### src/rtl/conv_param_mac.sv
// conv_param_mac: streaming 1-D convolution engine.
// Loads an F_SIZE-tap filter and slides an F_SIZE-sample window over each
// X_SIZE-sample vector, producing X_SIZE-F_SIZE+1 outputs per vector using
// P multipliers per cycle for C = F_SIZE/P cycles per output.
module conv_param_mac #(
  parameter int DATA_WIDTH_X = 8,
  parameter int DATA_WIDTH_F = 8,
  parameter int X_SIZE       = 128,
  parameter int F_SIZE       = 32,
  parameter int P            = 4,
  parameter int ACC_SIZE     = 21,
  parameter int SATURATE     = 0,
  parameter int KEEP_F       = 0
) (
  input  logic                           clk,
  input  logic                           reset_n,
  input  logic                           s_valid_x,
  output logic                           s_ready_x,
  input  logic signed [DATA_WIDTH_X-1:0] s_data_in_x,
  input  logic                           s_valid_f,
  output logic                           s_ready_f,
  input  logic signed [DATA_WIDTH_F-1:0] s_data_in_f,
  output logic                           m_valid_y,
  input  logic                           m_ready_y,
  output logic signed [ACC_SIZE-1:0]     m_data_out_y,
  output logic                           y_last
);

  localparam int unsigned C    = F_SIZE / P;
  localparam int unsigned NY   = X_SIZE - F_SIZE + 1;
  localparam int unsigned PW   = DATA_WIDTH_X + DATA_WIDTH_F;
  localparam int unsigned AW   = DATA_WIDTH_X + DATA_WIDTH_F + $clog2(F_SIZE);
  localparam int unsigned CNTW = $clog2(F_SIZE + 1);
  localparam int unsigned IW   = (F_SIZE > 1) ? $clog2(F_SIZE) : 1;
  localparam int unsigned CW   = (C > 1) ? $clog2(C) : 1;
  localparam int unsigned OW   = (NY > 1) ? $clog2(NY) : 1;

  typedef enum logic [1:0] {
    LOAD    = 2'd0,
    COMPUTE = 2'd1,
    OUTPUT  = 2'd2
  } state_t;

  state_t                    state_q, state_d;
  logic [CNTW-1:0]           w_cnt_q, w_cnt_d;
  logic [CNTW-1:0]           f_cnt_q, f_cnt_d;
  logic [CW-1:0]             cyc_q, cyc_d;
  logic [OW-1:0]             out_cnt_q, out_cnt_d;
  logic signed [AW-1:0]      acc_q, acc_d;
  logic signed [ACC_SIZE-1:0] y_q, y_d;
  logic                      y_last_q, y_last_d;
  logic signed [DATA_WIDTH_X-1:0] win_q  [F_SIZE];
  logic signed [DATA_WIDTH_X-1:0] win_d  [F_SIZE];
  logic signed [DATA_WIDTH_F-1:0] taps_q [F_SIZE];
  logic signed [DATA_WIDTH_F-1:0] taps_d [F_SIZE];

  logic                      x_hs, f_hs;
  logic signed [AW-1:0]      psum;
  logic signed [AW-1:0]      acc_fin;
  logic signed [ACC_SIZE-1:0] y_conv;
  logic [IW-1:0]             tap_idx;
  logic signed [PW-1:0]      xa, fa, prod;

  assign s_ready_x    = (state_q == LOAD) && (w_cnt_q < CNTW'(F_SIZE));
  assign s_ready_f    = (f_cnt_q < CNTW'(F_SIZE));
  assign m_valid_y    = (state_q == OUTPUT);
  assign m_data_out_y = y_q;
  assign y_last       = y_last_q;

  assign x_hs    = s_valid_x && s_ready_x;
  assign f_hs    = s_valid_f && s_ready_f;
  assign acc_fin = acc_q + psum;

  // Sum of the P window*tap products selected by the current compute cycle.
  always_comb begin
    psum    = '0;
    tap_idx = '0;
    xa      = '0;
    fa      = '0;
    prod    = '0;
    for (int unsigned p = 0; p < P; p++) begin
      tap_idx = IW'(int'(cyc_q) * P + p);
      xa      = PW'(win_q[tap_idx]);
      fa      = PW'(taps_q[tap_idx]);
      prod    = xa * fa;
      psum    = psum + AW'(prod);
    end
  end

  // Narrow the full-precision sum to the output width (clamp or wrap).
  if (AW > ACC_SIZE) begin : g_narrow
    logic ovf;
    always_comb begin
      ovf = (acc_fin[AW-1:ACC_SIZE-1] != '0) && (acc_fin[AW-1:ACC_SIZE-1] != '1);
      if ((SATURATE != 0) && ovf) begin
        y_conv = acc_fin[AW-1] ? {1'b1, {(ACC_SIZE-1){1'b0}}}
                               : {1'b0, {(ACC_SIZE-1){1'b1}}};
      end else begin
        y_conv = acc_fin[ACC_SIZE-1:0];
      end
    end
  end else begin : g_wide
    assign y_conv = ACC_SIZE'(acc_fin);
  end

  // Stream intake, FSM sequencing, accumulation and output capture.
  always_comb begin
    state_d   = state_q;
    w_cnt_d   = w_cnt_q;
    f_cnt_d   = f_cnt_q;
    cyc_d     = cyc_q;
    out_cnt_d = out_cnt_q;
    acc_d     = acc_q;
    y_d       = y_q;
    y_last_d  = y_last_q;
    win_d     = win_q;
    taps_d    = taps_q;

    if (f_hs) begin
      taps_d[f_cnt_q[IW-1:0]] = s_data_in_f;
      f_cnt_d                 = f_cnt_q + CNTW'(1);
    end

    if (x_hs) begin
      for (int unsigned j = 0; j < F_SIZE - 1; j++) begin
        win_d[j] = win_q[j+1];
      end
      win_d[F_SIZE-1] = s_data_in_x;
      w_cnt_d         = w_cnt_q + CNTW'(1);
    end

    case (state_q)
      LOAD: begin
        if ((w_cnt_q == CNTW'(F_SIZE)) && (f_cnt_q == CNTW'(F_SIZE))) begin
          state_d = COMPUTE;
          acc_d   = '0;
          cyc_d   = '0;
        end
      end
      COMPUTE: begin
        acc_d = acc_fin;
        if (cyc_q == CW'(C - 1)) begin
          state_d  = OUTPUT;
          y_d      = y_conv;
          y_last_d = (out_cnt_q == OW'(NY - 1));
        end else begin
          cyc_d = cyc_q + CW'(1);
        end
      end
      OUTPUT: begin
        if (m_ready_y) begin
          state_d  = LOAD;
          y_last_d = 1'b0;
          if (y_last_q) begin
            w_cnt_d   = '0;
            out_cnt_d = '0;
            if (KEEP_F == 0) begin
              f_cnt_d = '0;
            end
          end else begin
            // Oldest sample drops out logically; the next accepted sample
            // shifts the window by exactly one position.
            w_cnt_d   = CNTW'(F_SIZE - 1);
            out_cnt_d = out_cnt_q + OW'(1);
          end
        end
      end
      default: begin
        state_d = LOAD;
      end
    endcase
  end

  // State registers with asynchronous active-low reset.
  always_ff @(posedge clk or negedge reset_n) begin
    if (!reset_n) begin
      state_q   <= LOAD;
      w_cnt_q   <= '0;
      f_cnt_q   <= '0;
      cyc_q     <= '0;
      out_cnt_q <= '0;
      acc_q     <= '0;
      y_q       <= '0;
      y_last_q  <= 1'b0;
      win_q     <= '{default: '0};
      taps_q    <= '{default: '0};
    end else begin
      state_q   <= state_d;
      w_cnt_q   <= w_cnt_d;
      f_cnt_q   <= f_cnt_d;
      cyc_q     <= cyc_d;
      out_cnt_q <= out_cnt_d;
      acc_q     <= acc_d;
      y_q       <= y_d;
      y_last_q  <= y_last_d;
      win_q     <= win_d;
      taps_q    <= taps_d;
    end
  end

endmodule

### config.mk
export PLATFORM = ihp-sg13g2
export DESIGN_NAME = conv_param_mac
export DESIGN_NICKNAME = d
export VERILOG_FILES = /design/src/rtl/conv_param_mac.sv
export SDC_FILE = /design/constraint.sdc
export NUM_CORES = 2
export LEC_CHECK = 0
export BUFFER_PORTS_ARGS = -buffer_cell sg13g2_buf_2
export CORE_MARGIN = 17
export CORE_UTILIZATION = 40
export CTS_CLUSTER_SIZE = 7
export DETAILED_ROUTE_END_ITERATION = 7
export GPL_ROUTABILITY_DRIVEN = 0
export PLACE_DENSITY = 0.54
export SKIP_CTS_REPAIR_TIMING = 1
export SYNTH_ARGS = -nofsm -noshare
export SYNTH_HDL_FRONTEND = slang
export SYNTH_SLANG_ARGS = --single-unit
### constraint.sdc
create_clock -name clk -period 10.6 [get_ports clk]
set_clock_uncertainty 0.15 [all_clocks]
set_input_delay 1.06 -clock clk [delete_from_list [all_inputs] [get_ports clk]]
set_output_delay 1.06 -clock clk [all_outputs]
set_load 0.01 [all_outputs]
### After elaboration in Yosys (flattened, before gate mapping)

Index checks and enable logic that the tools add are counted.

* flip-flop bits (word level): 579
* latch bits: 0
* bits in writable memories: 0
* ROM bits: 0
* input port bits: 21
* logic and storage cells: 172
* memories kept: 0

* $add $sub $neg: 11
* $mul: 4
* div/mod/pow operators: 0
* $lt $le $gt $ge: 8
* equal/unequal tests: 10
* shifts and indexed selects: 0
* mux-type cells: 48
* bitwise gates (word level): 5
* reductions and logical operators: 14

Operators by type and width (number)
* binary-select mux 8 bit (select 5 bit): 8
* bitwise mux 256 bit: 1
* two-way mux 8 bit: 17
* multiplier 8 x 8 -> 16 bit: 4
* two-way mux 6 bit: 7
* one-hot mux 21 bit (2 select lines): 1
* demux 8 bit (select 5 bit): 1
* greater-or-equal comparator 6 bit (second input constant): 5
* NOT 5 -> 6 bit: 5
* adder 21 bit: 1
* two-way mux 21 bit: 1
* adder 18 x 16 -> 19 bit: 1
* adder 17 x 16 -> 18 bit: 1
* adder 16 x 16 -> 17 bit: 1
* adder 6 x 1 -> 6 bit (second input constant): 2
* == test 6 bit (second input constant): 2
* < comparator 6 bit (second input constant): 2
* adder 5 x 2 -> 5 bit (second input constant): 2
* AND reduction 3 bit: 3
* adder 7 x 1 -> 7 bit (second input constant): 1
* == test 7 bit (second input constant): 1
* two-way mux 7 bit: 1
* < comparator 6 x 1 -> 1 bit (second input constant): 1
* two-way mux 2 bit: 3
* 17 further kinds: 28

### Longest topological paths before layout

* depth in word-level cells: 11
* depth in mapped cells: 47

### Least setup slack after synthesis

Ideal clock, no wire load.

* kind: register to register
* from: register cyc_q[1]
* to: register y_q[20], in the netlist m_data_out_y[20]
* library setup time: 0.126 ns
* arrival time: 5.029 ns
* setup slack: 5.295 ns
* stages on the path, launching flop included: 44
* clock period less this slack: 5.305 ns
* cells stage by stage: dfrbpq_1 > buf_8 > buf_16 > buf_16 > buf_8 > mux4_1 > mux2_1 > buf_8 > nand2_1 > buf_1 > xor2_1 > xnor2_1 > xnor2_1 > mux2_1 > buf_1 > a221oi_1 > o21ai_1 > a21o_1 > (+8 left out) > buf_8 > xnor2_1 > xnor2_1 > buf_2 > and2_1 > o21ai_1 > and4_1 > buf_8 > a21oi_2 > o21ai_1 > nand2b_2 > a221oi_1 > buf_4 > a21oi_1 > or4_1 > a22oi_1 > xor2_1 > o21ai_1

* cells in the longest elaborated chain, start to end: 10
* elaborated cells on any way between the ends: 41

RTL lines
* from (decl): RTL line 47 `logic [CW-1:0] cyc_q, cyc_d;`
* from (signal assigned): RTL line 191 `cyc_q <= cyc_d;`
* adder 5 x 1 -> 5 bit: RTL line 82 `tap_idx = IW'(int'(cyc_q) * P + p);`
* NOT 5 -> 6 bit (not written as such): RTL line 83, 84
* binary-select mux 8 bit (select 5 bit) (on tied branches): RTL line 83, 84
* two-way mux 8 bit (on tied branches) (2 in series): RTL line 83, 84
* multiplier 8 x 8 -> 16 bit: RTL line 85 `prod = xa * fa;`
* adder 16 x 16 -> 17 bit: RTL line 86 `psum = psum + AW'(prod);`
* adder 17 x 16 -> 18 bit: RTL line 86
* adder 18 x 16 -> 19 bit: RTL line 86
* adder 21 bit: RTL line 72 `assign acc_fin = acc_q + psum;`
* to (signal assigned): RTL line 194 `y_q <= y_d;`
* to (decl): RTL line 50 `logic signed [ACC_SIZE-1:0] y_q, y_d;`

Parallel ways exist; a longest one is shown, timed or not. The select of a mux whose other input is x is not followed.
A chain may end at the register's enable or synchronous reset.

### Worst setup path in the final report

Same ends and word-level chain as after synthesis.

==> qor.yml <==
outcome: "complete, but fails checks"
violations: "fanout limit"
synth_xor_area_share_pct: 11.5
root_buffer: "buf_16"
nNetsFinal: 4854
tns_ps: 0
hold_viol: 0
metal4_length_mm: 4.83
area_growth_pct: 3.03
clk_latency_ps: 360
avgViaCountPerCell: 6.94
grt_pass1_wl_mm: 248
metal3_length_mm: 74.5
r2r-start: "cyc_q[1]"
tritoncts: "done"
worstSetupPathType: "reg2reg"
final_layout_size_suffix_gt1_share_pct: 4.37
synth_compound_area_share_pct: 10.2
path_clk_slew_ps: 20
ios: 46
end_kind: "flop"
synth.area.mux_share_pct: 19.8
dieArea_sq_mm: 0.233
cts_sinks: 579
hold_depth: 2
synthTopCellsByArea: "dfrbpq_1 35%, mux2_1 14%, xnor2_1 8.2%"
worst_slew_pin_slew_ps: 1460
num_rows: 118
initial_core_util_pct: 40.3
avgSynthCellArea_sq_um: 16.6
coreArea_sq_mm: 0.200
reg2reg_depth: 33
synthSimpleGateAreaFrac_pct: 15.1
crit_arrival_ps: 7590
dr.pass1.iters: 5
max_freq_mhz: 133
antenna_found_initial: 5
startpoint: "cyc_q[1]"
clock_path_buffers: 3
startpoint_type: "flop"
vias: 33600
taps: 0
synth_seq_cells: 579
synth_warnings: 1
metal2_length_mm: 85.5
cts_buffers: 101
grt_usage_pct: 8.99
grt_max_degree: 17
fanout_violations: 1
die_height_um: 482
cts.htree.levels: 4
dr.max_layer_used: "Metal5"
crit_fanout: 8
netlist_instances: 4842
maxSlewViolCount: 0
relSlewSlack_pct: 41.9
cpPeakStageDelay_ps: 410
dp_hpwl_mm: 132
cp_slowest_cell: "buf_1"
grt_overflow: 0
yosysUniqueCellTypes: 41
yosysTopAreaCell: "dfrbpq_1"
hold_start: "m_data_out_y[16]"
drc_errors: 0
drt-total-wl_mm: 165
syn_area_sq_mm: 0.0804
routedWlPerCell_um: 34.0
finalSetupViolations: 0
synth_comb_area_leader: "multiplexers"
ys_seq_area_share_pct: 35.3
worstPathRequired_ps: 10670
grt_pass1_vias: 34000
synth_top_area_share_pct: 35.3
hold_class: "reg2reg"
drv_cap: 0
path_common_cell: "xnor2_1"
synth_nets: 4863
rsz0062_at_grt: "false"
chipWidth_um: 482
io_buffers: 45
antenna_left: 0
initialDrtViolationCount: 2001
fin_crit_ps: 7520
fin_crit_sh_pct: 70.9
[worst paths after layout]
check                                    to  slack (ps)
min reg2reg                m_data_out_y[16]         130
max reg2reg                m_data_out_y[20]        3080
max in group asynchronous        win_q[134]        7260
max                        m_data_out_y[20]        3080
min                        m_data_out_y[16]         130
min in group asynchronous       taps_q[188]         790
[critical path: cells and delay by family (launching register included)]
kind,cells,cell delay (ps)
AND/OR/NAND/NOR,6,1110
buffers and inverters,4,1340
AO/OA/AOI/OAI,8,1210
XOR/XNOR,13,2610
multiplexers,2,560
flip-flops,1,370
[layout make-up]
cell class,count,area [sq um]
fillers,12000,117000
multi-input cells,3607,45400
flip-flops and latches,579,28400
clock buffers,115,5190
repair buffers,431,3210
inverters,113,635
clock inverters,1,5.44
diodes,1,5.44
[cell usage after synthesis]
library cell and instances:
mux2_2 1, buf_4 69, xor2_1 182, nand2_2 14, nand2_1 500, or4_1 8, nor3_1 58, buf_1 307
a21oi_1 222, o21ai_1 334, nand3b_1 22, dfrbpq_1 579, mux4_1 127, and4_1 6, nor2b_1 53, inv_2 5
or3_1 19, buf_8 60, a21oi_2 15, a22oi_1 90, nor2_1 272, or2_2 1, and3_1 26, xnor2_1 453
a21o_1 100, or2_1 52, nor4_1 25, nand4_1 46, buf_2 97, buf_16 10, and2_1 96, inv_1 106
nor2_2 4, nand2b_1 90, a221oi_1 48, mux2_1 609, nor3_2 1, nand3_1 125, nor4_2 5, inv_4 2
nand2b_2 3
[layout by cell type, fill, tap and decap left out, drive strengths merged, types with 127 or more instances in the layout]
cell type / netlist / layout
mux2: 610 / 610
o21ai: 334 / 334
nor2: 276 / 276
mux4: 127 / 127
buf: 543 / 546
dfrbpq: 579 / 579
a21oi: 237 / 237
xor2: 182 / 182
nand2: 514 / 514
xnor2: 453 / 453
[sequential cells by signal (all words and copies together) (netlist names)]
register      flops
cyc_q             3
out_cnt_q         7
w_cnt_q           6
acc_q            21
m_data_out_y     21
state_q           2
taps_q          256
y_last            1
win_q           256
f_cnt_q           6
[per-stage QoR]
step	cells	worst slack (ps)	instance area, sq um	hold WS [ps]	util, %
final	4847	3080	82900	128	41.5
after global routing	4846	2370	82900	124	41.5
after CTS	4846	3020	82900	133	41.5
after detailed placement	4730	3000	77700	126	38.9
after global placement	4730	3060	77700	123	38.9
after floorplan	4842	5290	80400	129	-
[logic make-up after synthesis]
group / count (synthesis)
multiplexers: 737
AND/OR/NAND/NOR: 1426
flip-flops: 579
XOR/XNOR: 635
buffers and inverters: 656
AO/OA/AOI/OAI: 809
[per-layer routing]
metal	track usage [%]	vias up
Metal1	-	17100
Metal2	21.5	15900
Metal4	0.157	8
Metal3	14.9	622
Metal5	0.0102	-
Power is left out: the tool's default activity adds up to more than one toggle a clock period on the data nets, which glitch-free logic cannot reach.
